==> config.mk <==
export PLATFORM = asap7
export DESIGN_NAME = pulse_stretch
export DESIGN_NICKNAME = d
export VERILOG_FILES = /design/src/rtl/pulse_stretch.sv
export SDC_FILE = /design/constraint.sdc
export NUM_CORES = 1
export LEC_CHECK = 0
export ABC_CLOCK_PERIOD_IN_PS = 300
export BUFFER_PORTS_ARGS = -buffer_cell BUFx4_ASAP7_75t_R
export CORE_MARGIN = 1
export CORE_UTILIZATION = 58
export CORNER = TC
export CTS_BUF_LIST = BUFx2_ASAP7_75t_R BUFx4_ASAP7_75t_R BUFx8_ASAP7_75t_R
export CTS_CLUSTER_DIAMETER = 20
export CTS_CLUSTER_SIZE = 8
export DETAILED_ROUTE_END_ITERATION = 10
export GPL_TIMING_DRIVEN = 0
export PLACE_DENSITY = 0.89
export SLEW_MARGIN = 20
export SYNTH_ARGS = -nofsm -noshare
export SYNTH_HDL_FRONTEND = slang
export SYNTH_SLANG_ARGS = --single-unit
export TNS_END_PERCENT = 50
==> constraint.sdc <==
# times in ps, capacitances in fF
create_clock -name clk -period 300 [get_ports clk]
set_input_delay 15 -clock clk [delete_from_list [all_inputs] [get_ports clk]]
set_output_delay 15 -clock clk [all_outputs]
set_load 1 [all_outputs]
==> src/rtl/pulse_stretch.sv <==
// Pulse stretcher: an accepted trig raises out for len cycles, then a HOLDOFF-cycle lockout.
// out/busy/done are registered (out rises the cycle after the trigger edge); drop is combinational.
module pulse_stretch #(
  parameter int WIDTH   = 8,
  parameter int HOLDOFF = 4
) (
  input  logic             clk,
  input  logic             reset,
  input  logic             trig,
  input  logic [WIDTH-1:0] len,
  input  logic             retrig_en,
  output logic             out,
  output logic             busy,
  output logic             done,
  output logic             drop
);

  localparam int HW = (HOLDOFF > 1) ? $clog2(HOLDOFF) : 1;
  localparam logic [HW-1:0] HLOAD = (HOLDOFF > 0) ? HW'(HOLDOFF - 1) : '0;

  typedef enum logic [1:0] {IDLE, ACTIVE, HOLD} state_t;

  state_t           state, state_nx;
  logic [WIDTH-1:0] cnt, cnt_nx;
  logic [HW-1:0]    hcnt, hcnt_nx;
  logic             done_nx;
  logic             accept;

  always_comb begin
    state_nx = state;
    cnt_nx   = cnt;
    hcnt_nx  = hcnt;
    done_nx  = 1'b0;
    accept   = 1'b0;
    case (state)
      IDLE: begin
        if (trig && len != '0) begin
          accept   = 1'b1;
          state_nx = ACTIVE;
          cnt_nx   = len - WIDTH'(1);
        end
      end
      ACTIVE: begin
        // A retrigger beats expiry, even in the last active cycle.
        if (trig && retrig_en && len != '0) begin
          accept = 1'b1;
          cnt_nx = len - WIDTH'(1);
        end else if (cnt != '0) begin
          cnt_nx = cnt - WIDTH'(1);
        end else begin
          done_nx = 1'b1;
          if (HOLDOFF > 0) begin
            state_nx = HOLD;
            hcnt_nx  = HLOAD;
          end else begin
            state_nx = IDLE;
          end
        end
      end
      HOLD: begin
        if (hcnt != '0) hcnt_nx = hcnt - HW'(1);
        else            state_nx = IDLE;
      end
      default: state_nx = IDLE;
    endcase
    drop = trig && !accept && !reset;
  end

  always_ff @(posedge clk) begin
    if (reset) begin
      state <= IDLE;
      cnt   <= '0;
      hcnt  <= '0;
      out   <= 1'b0;
      busy  <= 1'b0;
      done  <= 1'b0;
    end else begin
      state <= state_nx;
      cnt   <= cnt_nx;
      hcnt  <= hcnt_nx;
      out   <= (state_nx == ACTIVE);
      busy  <= (state_nx != IDLE);
      done  <= done_nx;
    end
  end

endmodule

## Yosys cells after proc, flatten, opt, wreduce, memory -nomap -nowiden

Index checks and enable logic that the tools add are counted.

- Multiply operators: 0
- Bitwise logic cells: 1
- Reduce and logical (&&, ||, !) cells: 17
- Shifts and indexed selects: 0
- Muxes and demuxes: 17
- Div/mod/pow operators: 0
- Add/subtract/negate cells: 3
- $lt $le $gt $ge: 0
- Equality and inequality tests: 8

Operators with widths:

| operator | number |
|---|---|
| $mux 8 | 3 |
| $pmux 8 s2 | 1 |
| $reduce_bool 8->1 | 2 |
| $sub 8x1->8 const B | 2 |
| $mux 2 | 7 |
| $ne 2x2->1 const B | 4 |
| $reduce_bool 2->1 | 4 |
| $pmux 2 s3 | 1 |
| $logic_and 1x1->1 | 5 |
| $eq 2x1->1 const B | 2 |
| $pmux 2 s2 | 1 |
| $reduce_and 4->1 | 1 |
| $mux 1 | 3 |
| $ne 3x3->1 const B | 1 |
| $reduce_and 3->1 | 1 |
| $reduce_or 3->1 | 1 |
| $eq 2x2->1 const B | 1 |
| $logic_not 1->1 | 2 |
| $logic_not 2->1 | 1 |
| $pmux 1 s2 | 1 |
| $sub 2x1->2 const B | 1 |
| $not 1->1 | 1 |

- Flip-flop bits (word level): 15
- Latch bits: 0
- Logic and storage cells: 52
- ROM bits: 0
- RAM bits: 0
- Memories: 0
- Output and inout bits: 4

## Logic depth before layout (Yosys ltp)

Gate-level depths: netlist (run 1).

- Depth in word-level cells: 7
- Gate-level depth with buffers: 7
- Depth with buffers taken out: 5

## Worst setup path before layout (run 1)

OpenSTA, ideal clock, no wires.

- Kind: register -> register
- Start point: register cnt[2]
- End point: register cnt[3]
- Buffers on the path: 0
- Clock period less this slack: 237.3 ps
- Stages on the path, launching flop included: 6
- Library setup time: 21.5 ps
- Arrival time: 215.8 ps
- Setup slack: 62.7 ps
- Cells stage by stage: DFFHQNx1 > AND4x1 > NAND2x1 > AO21x2 > OA211x2 > AOI211x1

- Word-level cells in the longest chain between the ends: 4
- Elaborated cells on any way between the ends: 7
- Those cells by class: add/sub (1); eq/ne (1); mux (3); reduce/logical (2)

Ends and longest elaborated chain:

| element | RTL line | RTL |
|---|---|---|
| from (decl) | 24 | `logic [WIDTH-1:0] cnt, cnt_nx;` |
| from (signal assigned) | 79 | `cnt <= cnt_nx;` |
| $sub 8x1->8 | 49 | `cnt_nx = cnt - WIDTH'(1);` |
| $mux 8 | 48 | `end else if (cnt != '0) begin` |
| $mux 8 | 45 | `if (trig && retrig_en && len != '0) begin` |
| $pmux 8 s2 | 35 | `case (state)` |

Parallel ways exist; a longest one is shown, timed or not. The select of a mux whose other input is x is not followed.
A chain may end at the register's enable or synchronous reset.

## Worst setup path in the final report (run 1)

Ends and elaborated chain as after synthesis.

==> PnR_summary.wiki, run 1 <==
{| class="wikitable"
! Metric !! Value
|-
| Rel. slew slack || a little under 80%
|-
| Worst min-delay path startpoint || reset
|-
| Final #Nets || around 140
|-
| CP max stage delay || 71 ps
|-
| Worst hold slack || roughly 6.4 ps
|-
| Setup Viol. Count Final || 0
|-
| Die outline area || 46.64 µm²
|-
| Non-filler instance count after layout || approximately 160
|-
| CTS sink count || 14
|-
| Min-Delay Path Depth || 3
|-
| Effective utilization at floorplan || roughly 62%
|-
| Worst r2r dst || cnt[3]
|-
| Leakage component of the power || about 13 nW
|-
| Crit-path max FO || 5
|-
| Global-route wire length before repair || 401 µm
|-
| Pins Over Slew Limit || 0
|-
| Crit share post-route || 82.77%
|-
| DR DRC count || 0
|-
| Highest attainable clock frequency || around 4000 MHz
|-
| Area grow syn2layout || 20.05%
|-
| Outcome || finished, final reports clean
|-
| Hold Crit Endpoint || hcnt[1]
|-
| Worst endpoint data arrival time || 279 ps
|-
| Count of cells resized by post-cts repair || 0
|-
| Pre-CTS setup slack || between 20 and 30 ps
|-
| Via count of the first global-routing pass || ~970
|-
| Number of failing hold endpoints at the final stage || 0
|-
| Xor and xnor fraction of the mapped netlist area || a little under a tenth
|-
| Maximum Capacitance Violations || 0
|-
| Compound-gate portion of the synthesized area || 28.02%
|-
| Peak supply drop || around 4.3 mV
|-
| Portion of synthesized cell area occupied by the leading cell type || 30.17%
|-
| Slowest CP cell || DFFHQNx1
|-
| Post-route ant nets || 0
|-
| Area of the mapped netlist || between 10 and 15 µm²
|-
| Average wire length per cell after detail routing || ~1.5 µm
|-
| Detailed-placement wirelength estimate || around 190 µm
|-
| Iteration-0 DRC Markers || 12
|-
| Type of the tightest min-delay check || in -> reg
|-
| Area of all placed cells without fillers || ~16 µm²
|-
| Area of the multi-input gates || about 8.7 µm²
|-
| Net Count, Synth || roughly 120
|-
| Worst setup slack for register-to-register paths || roughly 52 ps
|-
| I/O pin count || 16
|-
| Post-synthesis adder-cell area fraction || 0%
|-
| Worst clock skew on the final layout || roughly 2.6 ps
|-
| Post-DP Area || approximately 16 µm²
|-
| Part of the Yosys area used for sequential elements || about 30%
|-
| N_diodes || 0
|-
| Tmin final || around 250 ps
|-
| Fraction of layout cells with a size suffix above 1 || 41.80%
|-
| Worst Setup Slack, final || between 50 and 60 ps
|-
| Floorplan core area || between 20 and 25 µm²
|-
| Vias after detailed routing || 1,008
|-
| List of cells traversed by the critical path || AND4x1 -> NAND2x1 -> AO21x2 -> OA211x2 -> AOI211x1
|-
| Cell count after synthesis || approximately 100
|-
| Total of flip-flops plus latches after synthesis || 14
|-
| Final weighted congestion in routability-driven placement || roughly 0.51
|-
| TritonCTS clock tree || done
|-
| Clock slew at the register clock pins of the worst setup and hold paths || around 23 ps
|-
| Maximum number of pins on one net before global-route repair || 11
|-
| Number of unique standard cell types used by synthesis || 28
|-
| Fillers || around 120
|-
| Number of synthesis warnings || 1
|-
| Overflow left after global routing || 0
|-
| X dimension of the die || approximately 7 µm
|-
| Number of cells in the design after placement || about 150
|-
| Detailed-route vias per instance || 6.462
|-
| Total clock buffers created by CTS || 3
|-
| Clock latency on the worst-skew pair || roughly 42 ps
|-
| Largest family of logic cells by synthesized area || compound AO/OA/AOI/OAI gates
|-
| Number of standard-cell rows in the floorplan || 17
|-
| Number of H-tree branching levels || 1
|-
| Area leader, netlist || DFFHQNx1
|-
| Average cell area after synthesis || approximately 0.13 µm²
|-
| PD cells || 10,670 nW/µm²
|-
| Detailed Route WL || 234 µm
|-
| Crit start category || flop
|-
| Critical R2R Launch || cnt[2]
|-
| Asr flop ratio synth || 0%
|-
| Setup repair after global routing missed its margin || no
|-
| Area occupied by registers || approximately 4 µm²
|-
| Overall Global Routing Usage || 7.086%
|-
| Ranking of synthesized cells by area || DFFHQNx1, XNOR2x2, OA21x2
|-
| Worst Tran Pin Value || between 60 and 70 ps
|-
| IO Port Bufs || 14
|-
| Post-synthesis simple-gate area fraction || approximately a quarter
|-
| Die extent in y || between 6 and 7 µm
|-
| CP Data Required Time || ~330 ps
|-
| CP Capture Type || flop
|-
| Worst r2r path cells || 5
|-
| Root Buffer Master || BUFx2
|-
| Number of search-and-repair iterations in the first detailed-routing pass || 2
|-
| Critical path class || reg -> reg
|-
| Top_reg_cell synth || DFFHQNx1
|-
| Maximum clock path buffer count || 2
|-
| TNS Setup || 0 ps
|}
-- worst max path at each step --
stage	startpoint	to	slack [ps]	cells after the start
global placement	len[0]	cnt[6]	32	8
floorplan	cnt[2]	cnt[3]	63	5
CTS	cnt[2]	cnt[3]	53	5
detailed placement	len[0]	cnt[6]	29	8
global route	cnt[2]	cnt[3]	45	5
finish	cnt[2]	cnt[3]	52	5
-- placed cells by master (no fill, tap or decap) --
cell | netlist | layout
OR3x1 | 6 | 6
BUFx4 | 0 | 14
XNOR2x2 | 5 | 5
AOI21x1 | 4 | 4
NAND3x1 | 1 | 1
AO32x1 | 4 | 4
OAI21x1 | 3 | 3
NOR2x1 | 6 | 6
AND3x1 | 3 | 3
OR4x1 | 1 | 1
AOI211x1 | 3 | 3
INVx1 | 9 | 9
AND2x2 | 4 | 4
DFFHQNx1 | 14 | 14
BUFx6f | 2 | 2
BUFx2 | 0 | 4
AND2x4 | 1 | 1
XOR2x2 | 3 | 3
OR2x2 | 1 | 1
OR4x2 | 2 | 2
OR2x6 | 1 | 1
BUFx3 | 1 | 1
OA22x2 | 1 | 1
AO21x2 | 1 | 1
OA211x2 | 4 | 4
NAND2x1 | 6 | 6
AND4x1 | 5 | 5
AO32x2 | 1 | 1
AO21x1 | 6 | 6
OA21x2 | 6 | 6
-- through the flow --
stage	power (mW)	utilization, %
after CTS	0.1738	74.47
after global routing	0.1789	74.47
after global placement	0.1475	73.13
after floorplan	0.1356	-
after detailed placement	0.1483	73.13
final	0.1733	74.47
-- synth_stat cells, types with 4 or more instances --
master     n
AO32x1     4
AND4x1     5
AO21x1     6
INVx1      9
XNOR2x2    5
AOI21x1    4
AND2x2     4
NAND2x1    6
OA21x2     6
OR3x1      6
DFFHQNx1  14
NOR2x1     6
OA211x2    4
-- what timing repair did --
action                    in CTS  in global routing
setup buffers                  0                  0
hold endpoints to repair       6                  0
hold buffers                   1                  0
-- cell families after synthesis --
family	count (synthesis)
AO/OA/AOI/OAI	33
AND/OR/NAND/NOR	37
flip-flops	14
XOR/XNOR	8
buffers and inverters	12
-- registers in the layout, summed over array words and instances, names as in the netlist --
signal / count
done: 1
cnt: 8
state: 2
hcnt: 2
busy: 1
-- layout make-up --
class | count | area share [%]
clock buffer | 3 | 1.347
buffer | 3 | 2.334
inverter | 9 | 2.424
tap | 34 | 6.104
multi-input combinational | 78 | 53.41
timing repair buffer | 15 | 9.246
sequential | 14 | 25.13
-- report_power, final --
part / leakage, nW / switching (mW) / total [mW] / internal [mW]
combinational: 9.92 / 0.0321 / 0.0729 / 0.0408
clock: 0.205 / 0.0163 / 0.0266 / 0.0104
sequential: 3.15 / 0.00774 / 0.0738 / 0.0660
total: 13.3 / 0.0561 / 0.173 / 0.117
-- worst max-delay path, delay by kind of cell, from the launching register on --
| kind | cells | cell delay (ps) |
|---|---|---|
| compound gates | 3 | 94 |
| simple gates | 2 | 71 |
| flops | 1 | 71 |
-- metal layers --
metal | wire (µm) | GRT usage [%] | share of wire (%) | vias to the layer above
M1 | - | - | - | 413
M2 | 80 | 14.73 | 34 | 512
M3 | 114 | 14.30 | 49 | 73
M4 | 29 | 1.811 | 12 | 10
M5 | 9 | 3.805 | 3.8 | 0
M6 | 0 | 0 | 0 | 0
M7 | 0 | 0 | 0 | -
Note: power is estimated with default switching activity, not from simulation.
==> run 2, diff against run 1 <==
- ABC_AREA: not set -> 1
- ABC_CLOCK_PERIOD_IN_PS: 300 -> 260
- CORE_UTILIZATION: 58 -> 59
- clock period: 300 -> 260 ps (I/O delays scaled with it)
==> PnR_summary.wiki, run 2 <==
{| class="wikitable"
! Metric !! Value
|-
| Die outline area || 52.98 µm² (was 46.64 µm²)
|-
| Global-route wire length before repair || 473 µm (was 401 µm)
|-
| Tmin final || 252.7 ps (was 248.3 ps)
|-
| Crit-path max FO || 9 (was 5)
|-
| I/O pin count || 16 (unchanged)
|-
| Net Count, Synth || 149 (was 116)
|-
| Iteration-0 DRC Markers || 6 (was 12)
|-
| Outcome || finished, final reports clean (unchanged)
|-
| Number of failing hold endpoints at the final stage || 0 (unchanged)
|-
| Setup repair after global routing missed its margin || yes (was no)
|-
| Utilization of the core after routing || 74.01% (was 74.47%)
|-
| Area leader, netlist || DFFHQNx1 (unchanged)
|-
| Register ranked first by flip-flop count || cnt (unchanged)
|-
| Top_reg_cell synth || DFFHQNx1 (unchanged)
|-
| Pre-CTS setup slack || -7.331 ps (was 29.29 ps)
|-
| N_diodes || 0 (unchanged)
|-
| Worst Tran Pin Value || 90.33 ps (was 66.32 ps)
|-
| Worst Setup Slack, final || 7.288 ps (was 51.69 ps)
|-
| Die extent in y || 7.279 µm (was 6.829 µm)
|-
| Commonest cells after routing, fill and taps aside || INVx1, NAND2x1, NOR2x1, DFFHQNx1, BUFx4 (was DFFHQNx1, BUFx4, INVx1)
|-
| Worst setup slack for register-to-register paths || 7 ps (was 52 ps)
|-
| Final weighted congestion in routability-driven placement || 0.4765 (was 0.5072)
|-
| Cell count after synthesis || 137 (was 104)
|-
| Highest attainable clock frequency || 3957 MHz (was 4027 MHz)
|-
| Leakage component of the power || 16.21 nW (was 13.27 nW)
|-
| Setup Viol. Count Final || 0 (unchanged)
|-
| X dimension of the die || 7.279 µm (was 6.829 µm)
|-
| Average wire length per cell after detail routing || 1.337 µm (was 1.500 µm)
|-
| Floorplan core area || 26.87 µm² (was 21.81 µm²)
|-
| Worst r2r path cells || 7 (was 5)
|-
| Hold Crit Endpoint || cnt[1] (was hcnt[1])
|-
| Wire length on M2 || 101 µm (was 80 µm)
|-
| Pins Over Slew Limit || 0 (unchanged)
|-
| CP Capture Type || flop (unchanged)
|-
| Max reg flops || 8 (unchanged)
|-
| Post-route ant nets || 0 (unchanged)
|-
| Post-DP Area || 18.98 µm² (was 15.95 µm²)
|-
| M4 routed WL || 17 µm (was 29 µm)
|-
| Power Total || 0.2554 mW (was 0.1733 mW)
|-
| Min-Delay Path Depth || 3 (unchanged)
|-
| Detailed-placement wirelength estimate || 219.3 µm (was 185.9 µm)
|-
| Rel. slew slack || 71.77% (was 79.28%)
|-
| Clock slew at the register clock pins of the worst setup and hold paths || 28 ps (was 23 ps)
|-
| Crit share post-route || 97.20% (was 82.77%)
|-
| PD cells || 12,840 nW/µm² (was 10,670 nW/µm²)
|-
| Area of the mapped netlist || 16.45 µm² (was 13.53 µm²)
|-
| Ranking of synthesized cells by area || DFFHQNx1, NAND2x1, OAI21x1 (was DFFHQNx1, XNOR2x2, OA21x2)
|-
| Critical path class || reg -> reg (unchanged)
|-
| Clock latency on the worst-skew pair || 43 ps (was 42 ps)
|-
| Via count of the first global-routing pass || 1,145 (was 966)
|-
| Crit start category || flop (unchanged)
|-
| Number of H-tree branching levels || 1 (unchanged)
|-
| Average cell area after synthesis || 0.1200 µm² (was 0.1301 µm²)
|-
| Maximum clock path buffer count || 2 (unchanged)
|-
| Type of the tightest min-delay check || in -> reg (unchanged)
|-
| Number of search-and-repair iterations in the first detailed-routing pass || 2 (unchanged)
|-
| Area of all placed cells without fillers || 19.89 µm² (was 16.24 µm²)
|-
| Peak supply drop || 5.799 mV (was 4.304 mV)
|-
| Overall Global Routing Usage || 7.099% (was 7.086%)
|-
| M3 WL || 138 µm (was 114 µm)
|-
| Total clock buffers created by CTS || 3 (unchanged)
|-
| Effective utilization at floorplan || 61.20% (was 62.03%)
|-
| Root Buffer Master || BUFx2 (unchanged)
|-
| Maximum Capacitance Violations || 0 (unchanged)
|-
| Number of unique standard cell types used by synthesis || 23 (was 28)
|-
| DR DRC count || 0 (unchanged)
|-
| Overflow left after global routing || 0 (unchanged)
|-
| Worst min-delay path startpoint || reset (unchanged)
|-
| Detailed-route vias per instance || 5.583 (was 6.462)
|-
| Portion of synthesized cell area occupied by the leading cell type || 24.82% (was 30.17%)
|-
| Worst endpoint data arrival time || 283 ps (was 279 ps)
|-
| Detailed Route WL || 266 µm (was 234 µm)
|-
| Critical R2R Launch || cnt[0] (was cnt[2])
|-
| Worst clock skew on the final layout || 3.289 ps (was 2.601 ps)
|-
| Maximum number of pins on one net before global-route repair || 11 (unchanged)
|-
| Area grow syn2layout || 20.92% (was 20.05%)
|-
| CTS sink count || 14 (unchanged)
|-
| IO Port Bufs || 14 (unchanged)
|-
| Fraction of layout cells with a size suffix above 1 || 36.02% (was 41.80%)
|-
| CP Data Required Time || 291 ps (was 331 ps)
|-
| Total of flip-flops plus latches after synthesis || 14 (unchanged)
|-
| Number of synthesis warnings || 1 (unchanged)
|-
| Vias after detailed routing || 1,111 (was 1,008)
|-
| Part of the Yosys area used for sequential elements || 24.82% (was 30.17%)
|-
| Final #Nets || 174 (was 136)
|-
| Asr flop ratio synth || 0% (unchanged)
|-
| Registers with the highest flip-flop counts || cnt (8), hcnt (2), state (2) (unchanged)
|-
| Post-synth top cells || INVx1, NAND2x1, NOR2x1, DFFHQNx1, OAI21x1 (was DFFHQNx1, INVx1)
|-
| TritonCTS clock tree || done (unchanged)
|-
| Number of standard-cell rows in the floorplan || 19 (was 17)
|-
| Worst r2r dst || cnt[5] (was cnt[3])
|}
==> run 2: cells by family after synthesis <==
logic type | synth area share (%)
xor gates and xnor gates | 10.73
and+or+nand+nor | 36.26
buffers and inverters | 7.713
DFF | 24.82
AOI/OAI and AO/OA | 20.48
==> run 2: layout make-up <==
class,instances,area (µm²)
Buffer,2,0.2624
Clock buffer,4,0.3937
Fill cell,143,6.984
Inverter,21,1.006
Multi-Input combinational cell,100,11.10
Sequential cell,14,4.082
Tap cell,38,1.108
Timing Repair Buffer,20,1.939
==> run 2: how the worst max path moves through the flow <==
stage                     startpoint  endpoint  slack [ps]  cells past startpoint
after CTS                     cnt[0]    cnt[6]           8                      8
after floorplan               cnt[3]    cnt[1]          15                      7
final                         cnt[0]    cnt[5]           7                      7
after global placement        cnt[3]    cnt[1]        -0.7                      7
after detailed placement      cnt[3]    cnt[2]          -7                      7
after global routing          cnt[0]    cnt[2]          -2                      7
==> run 2: worst max-delay path, cell delays in order, from the launching register on <==
cell      delay, ps
DFFHQNx1         66
NAND2x2          26
NOR2x2           22
NAND3x1          31
OAI21x1          19
NAND2x2          38
OAI21x1          21
AOI21x1          14
==> run 2: routing by layer <==
metal	share of wire, %	global-route usage [%]	vias up
M7	0	0	-
M3	52	15.35	44
M5	3.0	2.824	0
M4	6.4	2.112	8
M1	-	-	471
M2	38	14.19	588
M6	0	0	0
==> run 2: repair_timing <==
item / in CTS / in global routing
hold buffers: 1 / 0
pin swaps: 1 / 1
setup buffers: 5 / 0
setup endpoints to repair: 9 / 2
resized for setup: 0 / 0
endpoints found under the hold margin: 7 / 0
==> run 2: power breakdown <==
part | total, mW | leakage, nW | switching, mW | internal (mW)
registers | 0.0851 | 3.14 | 0.00761 | 0.0775
logic | 0.124 | 12.6 | 0.0685 | 0.0550
clock network | 0.0468 | 0.443 | 0.0221 | 0.0247
==> run 2: stage by stage <==
stage	hold WS, ps	cells	TNS, ps
4_1_cts	3.695	199	0
2_1_floorplan	34.52	137	0
6_report	3.953	199	0
3_3_place_gp	38.71	189	-2.256
5_1_grt	3.599	199	-1.506
3_5_place_dp	38.65	189	-37.40
